--- config.mk ---
export PLATFORM = ihp-sg13g2
export DESIGN_NAME = axis_pkt_arbiter
export DESIGN_NICKNAME = d
export VERILOG_FILES = /design/src/rtl/axis_arb_pkg.sv /design/src/rtl/rr_picker.sv /design/src/rtl/axis_pkt_arbiter.sv
export SDC_FILE = /design/constraint.sdc
export NUM_CORES = 1
export LEC_CHECK = 0
export BUFFER_PORTS_ARGS = -buffer_cell sg13g2_buf_2
export CORE_UTILIZATION = 51
export CTS_BUF_LIST = sg13g2_buf_4 sg13g2_buf_8
export CTS_CLUSTER_SIZE = 4
export DETAILED_ROUTE_END_ITERATION = 8
export PLACE_DENSITY = 0.89
export SYNTH_ARGS = -nofsm -noshare
export SYNTH_HDL_FRONTEND = slang
export SYNTH_SLANG_ARGS = --single-unit
--- constraint.sdc ---
create_clock -name clk -period 3.3 [get_ports clk]
set_clock_uncertainty 0.1 [all_clocks]
set_input_delay 0.66 -clock clk [delete_from_list [all_inputs] [get_ports clk]]
set_output_delay 0.66 -clock clk [all_outputs]
set_load 0.02 [all_outputs]
--- src/rtl/axis_arb_pkg.sv ---
// Shared types and helpers for the AXI-stream packet arbiter and its round-robin picker.
package axis_arb_pkg;

    typedef enum logic [1:0] {
        IDLE = 2'd0,
        XFER = 2'd1,
        DROP = 2'd2,
        GAP  = 2'd3
    } arb_state_t;

    // Index width for n requesters, never below one bit.
    function automatic int idx_w(input int n);
        return (n > 1) ? $clog2(n) : 1;
    endfunction

    function automatic logic [2:0] onehot_to_idx(input logic [7:0] oh);
        logic [2:0] idx;
        idx = '0;
        for (int i = 0; i < 8; i++)
            if (oh[i]) idx |= 3'(i);
        return idx;
    endfunction

endpackage

--- src/rtl/rr_picker.sv ---
// Combinational round-robin priority encoder: first requester at or after last_idx+1, wrapping.
module rr_picker
    import axis_arb_pkg::*;
#(
    parameter int NUM_SRC = 2,
    parameter int IDX_W   = idx_w(NUM_SRC)
) (
    input  logic [NUM_SRC-1:0] req,
    input  logic [IDX_W-1:0]   last_idx,
    output logic [NUM_SRC-1:0] gnt_onehot,
    output logic [IDX_W-1:0]   gnt_idx,
    output logic               any
);

    always_comb begin
        logic             found;
        logic [IDX_W-1:0] sel;
        gnt_onehot = '0;
        found      = 1'b0;
        sel        = '0;
        for (int k = 1; k <= NUM_SRC; k++) begin
            sel = IDX_W'((int'(last_idx) + k) % NUM_SRC);
            if (!found && req[sel]) begin
                found           = 1'b1;
                gnt_onehot[sel] = 1'b1;
            end
        end
        gnt_idx = IDX_W'(onehot_to_idx(8'(gnt_onehot)));
        any     = |req;
    end

endmodule

--- src/rtl/axis_pkt_arbiter.sv ---
// Packet-locked round-robin arbiter feeding the eth_mac AXI-stream input, with
// inter-packet gap insertion and truncation of packets longer than MAX_BEATS.
module axis_pkt_arbiter
    import axis_arb_pkg::*;
#(
    parameter int NUM_SRC    = 2,
    parameter int DATA_WIDTH = 8,
    parameter int MAX_BEATS  = 1024,
    parameter int GAP_CYCLES = 4
) (
    input  logic                          clk,
    input  logic                          reset,
    input  logic [NUM_SRC*DATA_WIDTH-1:0] s_tdata,
    input  logic [NUM_SRC-1:0]            s_tvalid,
    input  logic [NUM_SRC-1:0]            s_tlast,
    input  logic [NUM_SRC-1:0]            s_tuser,
    output logic [NUM_SRC-1:0]            s_tready,
    output logic [DATA_WIDTH-1:0]         m_tdata,
    output logic                          m_tvalid,
    output logic                          m_tlast,
    output logic                          m_tuser,
    input  logic                          m_tready,
    output logic [NUM_SRC-1:0]            grant,
    output logic                          busy,
    output logic                          pkt_done,
    output logic                          err_trunc
);

    localparam int IDX_W  = idx_w(NUM_SRC);
    localparam int BEAT_W = $clog2(MAX_BEATS + 1);
    localparam int GAP_W  = (GAP_CYCLES > 0) ? $clog2(GAP_CYCLES + 1) : 1;
    localparam logic [BEAT_W-1:0] BEAT_LAST = BEAT_W'(MAX_BEATS - 1);
    localparam logic [GAP_W-1:0]  GAP_LAST  = GAP_W'((GAP_CYCLES > 0) ? GAP_CYCLES - 1 : 0);
    localparam arb_state_t        POST_PKT  = (GAP_CYCLES == 0) ? IDLE : GAP;

    arb_state_t            state;
    logic [IDX_W-1:0]      last_idx, g, pick_idx;
    logic [NUM_SRC-1:0]    pick_oh;
    logic                  pick_any;
    logic [BEAT_W-1:0]     beat_cnt;
    logic [GAP_W-1:0]      gap_cnt;
    logic                  at_max;
    logic [DATA_WIDTH-1:0] src_data [NUM_SRC];

    for (genvar i = 0; i < NUM_SRC; i++) begin : g_src
        assign src_data[i] = s_tdata[i*DATA_WIDTH +: DATA_WIDTH];
    end

    rr_picker #(.NUM_SRC(NUM_SRC), .IDX_W(IDX_W)) u_pick (
        .req        (s_tvalid),
        .last_idx   (last_idx),
        .gnt_onehot (pick_oh),
        .gnt_idx    (pick_idx),
        .any        (pick_any)
    );

    assign at_max = (beat_cnt == BEAT_LAST);
    assign busy   = (state == XFER) || (state == DROP);

    // Payload path is a pure mux; the source must hold data stable under backpressure.
    always_comb begin
        m_tdata  = '0;
        m_tvalid = 1'b0;
        m_tlast  = 1'b0;
        m_tuser  = 1'b0;
        s_tready = '0;
        pkt_done = 1'b0;
        case (state)
            XFER: begin
                m_tdata  = src_data[g];
                m_tvalid = s_tvalid[g];
                m_tuser  = s_tuser[g];
                m_tlast  = s_tlast[g] | at_max;
                s_tready = grant & {NUM_SRC{m_tready}};
                pkt_done = m_tvalid & m_tready & m_tlast;
            end
            DROP:    s_tready = grant;
            default: ;
        endcase
    end

    always_ff @(posedge clk or posedge reset) begin
        if (reset) begin
            state     <= IDLE;
            grant     <= '0;
            g         <= '0;
            last_idx  <= IDX_W'(NUM_SRC - 1);
            beat_cnt  <= '0;
            gap_cnt   <= '0;
            err_trunc <= 1'b0;
        end else begin
            case (state)
                IDLE: if (pick_any) begin
                    grant    <= pick_oh;
                    g        <= pick_idx;
                    beat_cnt <= '0;
                    state    <= XFER;
                end
                XFER: if (m_tvalid && m_tready) begin
                    if (s_tlast[g]) begin
                        last_idx <= g;
                        grant    <= '0;
                        beat_cnt <= '0;
                        state    <= POST_PKT;
                    end else if (at_max) begin
                        // Grant stays with the runaway source while its tail is drained.
                        err_trunc <= 1'b1;
                        beat_cnt  <= '0;
                        state     <= DROP;
                    end else begin
                        beat_cnt <= beat_cnt + BEAT_W'(1);
                    end
                end
                DROP: if (s_tvalid[g] && s_tlast[g]) begin
                    last_idx <= g;
                    grant    <= '0;
                    state    <= POST_PKT;
                end
                GAP: begin
                    if (gap_cnt == GAP_LAST) begin
                        gap_cnt <= '0;
                        state   <= IDLE;
                    end else begin
                        gap_cnt <= gap_cnt + GAP_W'(1);
                    end
                end
                default: state <= IDLE;
            endcase
        end
    end

endmodule

==> results of run 1 <==
## critical path, stage by stage, from the launching register on
cell and delay, ns:
dfrbpq_1 0.26, nand3_1 0.27, nor3_2 0.22, a21oi_2 0.12
nor4_2 0.12, buf_2 0.14
## layout make-up
type	count	area, µm²
fillers	236	1500
multi-input cells	131	1220
flip-flops and latches	21	1030
repair buffers	54	468
clock buffers	5	72.6
inverters	8	43.5
clock inverters	3	16.3
## kinds of logic after synthesis
family,synth area share [%]
AOI/OAI and AO/OA,19.9
xor gates and xnor gates,1.83
buffers and inverters,5.41
DFF,43.2
muxes,0.762
and+or+nand+nor,28.9
## per-stage QoR
stage / util [%] / hold slack (ns) / worst slack [ns]
2_1_floorplan: - / 0.151 / 1.33
3_3_place_gp: 63.5 / 0.164 / 1.26
3_5_place_dp: 63.5 / 0.165 / 1.24
4_1_cts: 65.6 / 0.177 / 1.23
5_1_grt: 65.6 / 0.190 / 1.11
6_report: 65.6 / 0.174 / 1.22
## power breakdown
| group | internal (mW) | switching, mW |
|---|---|---|
| Clock | 0.0585 | 0.0568 |
| Combinational | 0.153 | 0.241 |
| Sequential | 0.424 | 0.0422 |
## placed cells by master, fill, tap and decap left out, types with 4 or more instances in the layout
cell,count
inv_1,11
nand4_1,4
nor2_1,10
and2_1,6
dfrbpq_1,21
a21o_1,6
buf_2,42
buf_4,5
buf_1,12
a21oi_1,19
nor3_1,4
o21ai_1,22
nand3_1,8
nand2_1,31
## layer usage
layer   up-vias  wire length (µm)  share of wire [%]  global-route usage [%]
Metal4        0                75                1.6                  0.0914
Metal5        -                 0                  0                       0
Metal1      698                 -                  -                       -
Metal3       16              2240                 47                    10.8
Metal2      543              2420                 51                    16.0
## cells in the mapped netlist, drive strengths merged
library cell,instances
nor3,6
nand4,4
nand3,8
o21ai,22
nand2,31
nor2,10
buf,8
or2,3
xor2,1
a22oi,1
inv,8
nand3b,3
nand2b,3
xnor2,2
a21oi,20
and2,6
nor4,2
a21o,6
or3,2
dfrbpq,21
mux2,1
## registers in the layout, summed over array words and instances, names as in the netlist
| name | cells |
|---|---|
| beat_cnt | 11 |
| err_trunc | 1 |
| g | 1 |
| gap_cnt | 3 |
| grant | 2 |
| last_idx | 1 |
| state | 2 |
## how the worst min path moves through the flow
stage / to / from / slack [ns] / cells past startpoint
4_1_cts: beat_cnt[10]$_DFFE_PP0P_ / beat_cnt[10]$_DFFE_PP0P_ / 0.18 / 2
6_report: gap_cnt[2]$_DFFE_PP0P_ / gap_cnt[2]$_DFFE_PP0P_ / 0.17 / 1
3_3_place_gp: beat_cnt[10]$_DFFE_PP0P_ / beat_cnt[10]$_DFFE_PP0P_ / 0.16 / 2
5_1_grt: gap_cnt[2]$_DFFE_PP0P_ / gap_cnt[2]$_DFFE_PP0P_ / 0.19 / 1
3_5_place_dp: beat_cnt[10]$_DFFE_PP0P_ / beat_cnt[10]$_DFFE_PP0P_ / 0.17 / 2
2_1_floorplan: beat_cnt[10]$_DFFE_PP0P_ / beat_cnt[10]$_DFFE_PP0P_ / 0.15 / 2
==> impl_metrics.csv, run 1 <==
group,metric,value,unit
cells_and_area,finalInstanceArea,2850,µm²
clock_network,htreeDepth,2,
synthesis,synth_nets,193,
grt,track_usage,6.54,%
sta,slew_headroom,89.5,%
sta,tightestPinTransition,0.262,ns
clock_network,cts_resized,0,
pwr,worst_ir_drop_vdd,3.07,mV
floorplan,start_util,54.7,%
critical_path,crit_end,"pkt_done",
pwr,power.density,342,nW/µm²
place,placed_cell_area,2760,µm²
critical_path,worstRegToRegCells,7,
route,drc,0,
grt,grt_max_degree,9,
synthesis,yosys_warnings,1,
cells_and_area,layout.nets,246,
cells_and_area,syn2layout_area_growth,19.8,%
cells_and_area,diodes,0,
route,drt-total-wl,4740,µm
grt,antenna_found_initial,0,
synthesis,synth_top_area_share,43.2,%
floorplan,die_area,10700,µm²
sta,setup_viol_count_final,0,
synthesis,synth.avg_cell_area,14.2,µm²
floorplan,dieHeight,103,µm
critical_path,rrSetupSlack,1.80,ns
clock_network,cts_tree,"built",
grt,grt_overflow,0,
route,vias,1257,
place,routabilityCongestion,0.596,
critical_path,required,2.54,ns
sta,timing.fmax,0.480,GHz
sta,drv_fanout,0,
sta,finalCritPeriodShare,63.2,%
sta,fin_tns_setup,0,ns
route,wl_per_cell,21.4,µm
run,cap_violations,0,
clock_network,clk_latency,0.19,ns
clock_network,clock_path_buffers,2,
synthesis,ys_seq_area_share,43.2,%
route,ant_nets,0,
critical_path,worst-setup-path-type,"reg2out",
cells_and_area,drive_gt1_share,23.0,%
clock_network,cts_setup_buffers,0,
clock_network,root_buffer,"buf_4",
synthesis,synth_cells,168,
sta,grt_setup_unrepaired,"false",
route,dr.pass1.iters,4,
critical_path,r2r_start,"state[0]$_DFFE_PP0P_",
synthesis,synth_top_cell_by_area,"dfrbpq_1",
critical_path,r2r-end,"state[0]$_DFFE_PP0P_",
clock_network,cts_hold_buf,0,
clock_network,cts.sinks,21,
floorplan,core_area,4350,µm²
route,vias_per_cell,5.66,
floorplan,ioPinCount,43,
sta,period_needed,2.08,ns
floorplan,taps,0,
critical_path,crit_path_start_kind,"register",
pwr,p_leak,107,nW
critical_path,crit_fanout,8,
critical_path,worstPathArrival,1.32,ns
synthesis,synthTopCellsByArea,"dfrbpq_1, nand2_1, o21ai_1",
grt,grt_pass1_wl,7660,µm
critical_path,endpoint_kind,"primary output",
place,hpwl,3710,µm
sta,hold_viol,0,
outcome,status,"complete, no violations",
floorplan,rows,17,
pwr,power,0.975,mW
route,drt_iter0_drc,134,
sta,slew_violations,0,
synthesis,netlist-cell-type-count,27,
grt,grt_pass1_vias,1274,
clock_network,cts.clk_slew.worst_paths,0.04,ns
cells_and_area,fin_cells,222,
synthesis,mappedNetlistArea,2380,µm²
critical_path,worstSetupStartpoint,"beat_cnt[0]$_DFFE_PP0P_",
min_path,hp-class,"reg2reg",
synthesis,synth_seq_cells,21,
clock_network,numCtsBuffers,5,
place,port_buffers,42,
floorplan,fp.dieW,103,µm
place,place_inst,214,
(Power assumes the default switching activity.)
==> inputs of run 2 (changes only) <==
- CORE_UTILIZATION: 51 -> 49
- clock period: 3.3 -> 1.7 ns (I/O delays scaled with it)
==> run 2 against run 1 <==
Clock power grew 100%. Setup slack lost 1.1 ns. Wire length grew 3.4%. Total power grew 95%. Combinational power grew 95%. Via count grew 3.8%. Global-route usage grew 0.058 points. Worst hold slack gained 0.0010 ns. Sequential power grew 95%. Critical path type unchanged. Largest cell class unchanged. Largest power group unchanged.
==> impl_metrics.csv, run 2 (synthesis gave the netlist of run 1 again) <==
group,metric,value,unit
outcome,status,"complete, no violations",
clock_network,htreeDepth,2,
clock_network,clk_latency,0.19,ns
sta,setup_viol_count_final,0,
clock_network,clock_path_buffers,2,
critical_path,r2r_start,"g$_DFFE_PP0P_",
cells_and_area,syn2layout_area_growth,20.3,%
route,wl_metal3,1830,µm
floorplan,die_area,11000,µm²
floorplan,core_area,4700,µm²
critical_path,r2r-end,"beat_cnt[1]$_DFFE_PP0P_",
pwr,p_int,1.23,mW
pwr,switchingPower,0.676,mW
cells_and_area,final_common_cell,"buf_2",
pwr,worst_ir_drop_vdd,6.84,mV
pwr,clock_power_share,12.1,%
cells_and_area,largest_reg_flops,11,
critical_path,crit_end,"pkt_done",
route,vias_per_cell,5.85,
floorplan,taps,0,
clock_network,root_buffer,"buf_4",
route,wl_metal4,98,µm
grt,grt_pass1_wl,7960,µm
cells_and_area,drive_gt1_share,23.8,%
sta,fin_tns_setup,0,ns
clock_network,numCtsBuffers,5,
critical_path,rrSetupSlack,0.30,ns
sta,timing.hold.ws,0.175,ns
sta,finalCritPeriodShare,94.3,%
place,routabilityCongestion,0.460,
floorplan,rows,18,
cells_and_area,final_core_util,60.9,%
sta,slew_headroom,88.6,%
critical_path,worstRegToRegCells,6,
critical_path,crit_path_start_kind,"register",
route,wl_metal2,2980,µm
cells_and_area,reg.largest.list,"beat_cnt (11), gap_cnt (3)",
sta,tightestPinTransition,0.285,ns
cells_and_area,fin_cells,223,
route,vias,1305,
floorplan,fp.dieW,105,µm
pwr,p_seq_share,47.7,%
sta,grt_setup_unrepaired,"false",
cells_and_area,largest-register,"beat_cnt",
grt,antenna_found_initial,0,
cells_and_area,diodes,0,
clock_network,cts_resized,0,
critical_path,worst-setup-path-type,"reg2out",
sta,timing.fmax,0.624,GHz
floorplan,start_util,50.6,%
cells_and_area,layout_common_cells,"buf_2, nand2_1, o21ai_1, dfrbpq_1, a21oi_1",
clock_network,cts_tree,"built",
route,drc,0,
sta,drv_fanout,0,
critical_path,endpoint_kind,"primary output",
cells_and_area,layout.nets,247,
clock_network,cts.clk_slew.worst_paths,0.04,ns
place,hpwl,3880,µm
run,cap_violations,0,
sta,slew_violations,0,
place,port_buffers,42,
min_path,hp-class,"reg2reg",
pwr,power.density,666,nW/µm²
pwr,switching_share,35.5,%
sta,period_needed,1.60,ns
grt,grt_pass1_vias,1251,
clock_network,cts_setup_buffers,0,
pwr,p_leak,126,nW
floorplan,dieHeight,105,µm
critical_path,crit_fanout,8,
critical_path,required,1.26,ns
clock_network,cts_hold_buf,0,
grt,grt_overflow,0,
route,drt_iter0_drc,100,
critical_path,worstPathArrival,1.16,ns
floorplan,ioPinCount,43,
route,drt-total-wl,4910,µm
route,ant_nets,0,
route,wl_per_cell,22.0,µm
place,place_inst,215,
clock_network,cts.sinks,21,
grt,grt_max_degree,9,
sta,hold_viol,0,
grt,track_usage,6.60,%
critical_path,worstSetupStartpoint,"beat_cnt[0]$_DFFE_PP0P_",
pwr,pwr-share-comb,40.2,%
route,dr.pass1.iters,4,
-- run 2: cell count changes in the layout (fill, tap and decap cells not counted), sizes merged --
cell | previous run | this run
buf | 59 | 60
-- run 2: area by class of cell --
class / instances / area [µm²]
clock inverters: 3 / 16.3
multi-input cells: 131 / 1220
flip-flops and latches: 21 / 1030
fillers: 264 / 1840
clock buffers: 5 / 72.6
inverters: 8 / 43.5
repair buffers: 55 / 479
-- run 2: worst min-delay path by stage --
stage | startpoint | to | slack, ns | cells past startpoint
final | gap_cnt[2]$_DFFE_PP0P_ | gap_cnt[2]$_DFFE_PP0P_ | 0.17 | 1
after floorplan | beat_cnt[10]$_DFFE_PP0P_ | beat_cnt[10]$_DFFE_PP0P_ | 0.15 | 2
after CTS | gap_cnt[2]$_DFFE_PP0P_ | gap_cnt[2]$_DFFE_PP0P_ | 0.18 | 1
after global routing | gap_cnt[2]$_DFFE_PP0P_ | gap_cnt[2]$_DFFE_PP0P_ | 0.19 | 1
after global placement | beat_cnt[10]$_DFFE_PP0P_ | beat_cnt[10]$_DFFE_PP0P_ | 0.17 | 2
after detailed placement | gap_cnt[2]$_DFFE_PP0P_ | gap_cnt[2]$_DFFE_PP0P_ | 0.17 | 1
-- run 2: power by group through the flow --
stage	registers [mW]	logic [mW]	clock network (mW)
after CTS	0.909	0.768	0.234
after floorplan	0.894	0.547	0
after global placement	0.914	0.743	0
after global routing	0.923	0.849	0.257
final	0.909	0.767	0.231
after detailed placement	0.916	0.760	0
-- run 2: per-layer routing --
layer / part of all wire [%] / track usage (%)
Metal2: 61 / 18.9
Metal3: 37 / 8.85
Metal4: 2.0 / 0
Metal5: 0 / 0
-- run 2: worst max-delay path, cell delays in order, from the launching register on --
cell and delay, ns:
dfrbpq_1 0.26, nand3_1 0.15, nor3_2 0.19, a21oi_2 0.12, nor4_2 0.12, buf_2 0.14
-- run 2: stage by stage --
stage | power [mW] | worst slack (ns) | instance area, µm²
global route | 2.03 | 0.00114 | 2860
CTS | 1.91 | 0.0914 | 2860
finish | 1.91 | 0.0971 | 2860
global placement | 1.66 | 0.270 | 2770
detailed placement | 1.68 | 0.242 | 2770
floorplan | 1.44 | 0.354 | 2380
==> inputs of run 3 (changes only) <==
- BUFFER_PORTS_ARGS: -buffer_cell sg13g2_buf_2 -> not set
- CORE_UTILIZATION: 49 -> 51
- DONT_BUFFER_PORTS: not set -> 1
- MAX_ROUTING_LAYER: not set -> Metal4
- PLACE_DENSITY: 0.89 -> 0.81
- clock period: 1.7 -> 1.4 ns (I/O delays scaled with it)
==> run 3 against run 2 <==
The flow now finishes with violations (negative setup slack). Wire length is 5.9% higher. Sequential cell count did not move. Non-clock buffer count down 13. Clock power grew 20%. Combinational power rose by 27%. Register-to-register slack got worse by 0.19 ns. Sequential power up 21%. Highest routed layer unchanged.
==> impl_metrics.csv, run 3 (synthesis gave the netlist of run 1 again) <==
group,metric,value,unit
outcome,status,"complete, but fails checks",
outcome,violations,"negative setup slack",
grt,antenna_found_initial,0,
route,vias,1372,
place,routabilityCongestion,0.660,
critical_path,worst-path-buf-inv,0,
cells_and_area,final_core_util,63.2,%
clock_network,cts_tree,"built",
place,port_buffers,0,
sta,slew_violations,0,
place,place_inst,186,
cells_and_area,largest_reg_flops,11,
sta,drv_fanout,0,
sta,grt_setup_unrepaired,"true",
sta,setup_ws,-0.0104,ns
critical_path,required,1.02,ns
clock_network,cts.clk_slew.worst_paths,0.04,ns
cells_and_area,layout_common_cells,"nand2_1, buf_1, o21ai_1, a21oi_1, dfrbpq_1",
run,cap_violations,0,
cells_and_area,reg.largest.list,"beat_cnt (11), gap_cnt (3)",
cells_and_area,drive_gt1_share,15.7,%
pwr,pwr-share-comb,41.3,%
floorplan,start_util,54.7,%
grt,track_usage,9.76,%
route,drt-total-wl,5200,µm
clock_network,clk_latency,0.19,ns
critical_path,crit_family,"simple AND/OR/NAND/NOR gates",
cells_and_area,nFillCells,227,
pwr,switching_share,35.3,%
sta,timing.hold.ws,0.119,ns
floorplan,taps,0,
grt,grt_overflow,0,
cells_and_area,layout.nets,234,
sta,setup_viol_count_final,1,
cells_and_area,syn2layout_area_growth,15.4,%
clock_network,clock_path_buffers,2,
floorplan,rows,17,
cells_and_area,finalInstanceArea,2750,µm²
critical_path,path_cells,"nand3_1 > nor3_2 > a21oi_2 > nor4_2",
place,hpwl,3990,µm
route,ant_nets,0,
cells_and_area,diodes,0,
floorplan,die_area,10700,µm²
critical_path,crit_path_start_kind,"register",
pwr,worst_ir_drop_vdd,7.79,mV
place,placed_cell_area,2500,µm²
cells_and_area,fin_cells,210,
route,wl_per_cell,24.7,µm
sta,period_needed,1.41,ns
sta,slew_headroom,88.4,%
pwr,p_seq_share,46.9,%
route,drc,0,
floorplan,fp.dieW,103,µm
critical_path,worstPathArrival,1.03,ns
grt,grt_max_degree,9,
grt,grt_pass1_wl,8180,µm
critical_path,crit_fanout,3,
pwr,p_int,1.52,mW
pwr,p_leak,114,nW
floorplan,dieHeight,103,µm
critical_path,worst-setup-path-type,"reg2out",
sta,finalCritPeriodShare,101,%
clock_network,htreeDepth,2,
clock_network,root_buffer,"buf_4",
pwr,clock_power_share,11.8,%
floorplan,core_area,4350,µm²
route,drt_iter0_drc,125,
place,pre_cts_slack,0.0955,ns
pwr,power,2.35,mW
sta,tightestPinTransition,0.290,ns
clock_network,numCtsBuffers,5,
critical_path,slowest_stage,"nor4_2",
pwr,power.density,856,nW/µm²
critical_path,cp_slowest_stage_delay,0.27,ns
grt,grt_pass1_vias,1237,
route,vias_per_cell,6.53,
route,dr.pass1.iters,4,
pwr,switchingPower,0.832,mW
sta,fin_tns_setup,-0.0104,ns
critical_path,endpoint_kind,"primary output",
clock_network,cts.sinks,21,
sta,timing.fmax,0.709,GHz
floorplan,ioPinCount,43,
sta,hold_viol,0,
min_path,hp-class,"in2reg",
cells_and_area,largest-register,"beat_cnt",
## run 3: area by class of cell
cell class	count	area, µm²	area share, %
clock buffer	5	72.6	2.64
clock inverter	3	16.3	0.594
multi-input combinational	131	1240	45.0
inverter	8	43.5	1.59
sequential	21	1040	37.9
timing repair buffer	42	337	12.3
## run 3: repair_timing
item                                    CTS  global route
endpoints found under the setup margin    9            14
cloned                                    0             0
setup buffers                             5            12
hold buffers                              0             0
resized for setup                         9            10
pin swaps                                 6             6
## run 3: path summary, 6_finish.rpt
check / from / endpoint / slack [ns] / depth (start not counted)
max in group asynchronous: reset / state[1]$_DFFE_PP0P_ / 0.67 / 2
worst min register to register: gap_cnt[2]$_DFFE_PP0P_ / gap_cnt[2]$_DFFE_PP0P_ / 0.18 / 1
worst max register to register: g$_DFFE_PP0P_ / beat_cnt[3]$_DFFE_PP0P_ / 0.11 / 7
worst min-delay path: s_tvalid[1] / g$_DFFE_PP0P_ / 0.12 / 2
worst max-delay path: beat_cnt[5]$_DFFE_PP0P_ / pkt_done / -0.01 / 4
min in group asynchronous: reset / g$_DFFE_PP0P_ / 0.25 / 1
## run 3: power by group through the flow
| stage | Sequential [mW] | Combinational, mW | Clock, mW |
|---|---|---|---|
| 2_1_floorplan | 1.09 | 0.664 | 0 |
| 3_3_place_gp | 1.10 | 0.820 | 0 |
| 3_5_place_dp | 1.11 | 0.864 | 0 |
| 4_1_cts | 1.10 | 0.885 | 0.285 |
| 5_1_grt | 1.11 | 1.07 | 0.309 |
| 6_report | 1.10 | 0.971 | 0.278 |
## run 3: per-layer routing
layer   up-vias  global-route usage [%]  wire, µm
Metal1      676                       -         -
Metal2      623                    20.6      2980
Metal3       73                    8.66      1900
Metal4        0                   0.412       321
Metal5        -                       -         0
## run 3: worst register-to-register path, stage delays in order, from the launching register on
cell,delay [ns]
dfrbpq_2,0.21
buf_1,0.09
o21ai_1,0.07
and2_1,0.15
or3_2,0.25
buf_1,0.12
o21ai_1,0.11
o21ai_1,0.08
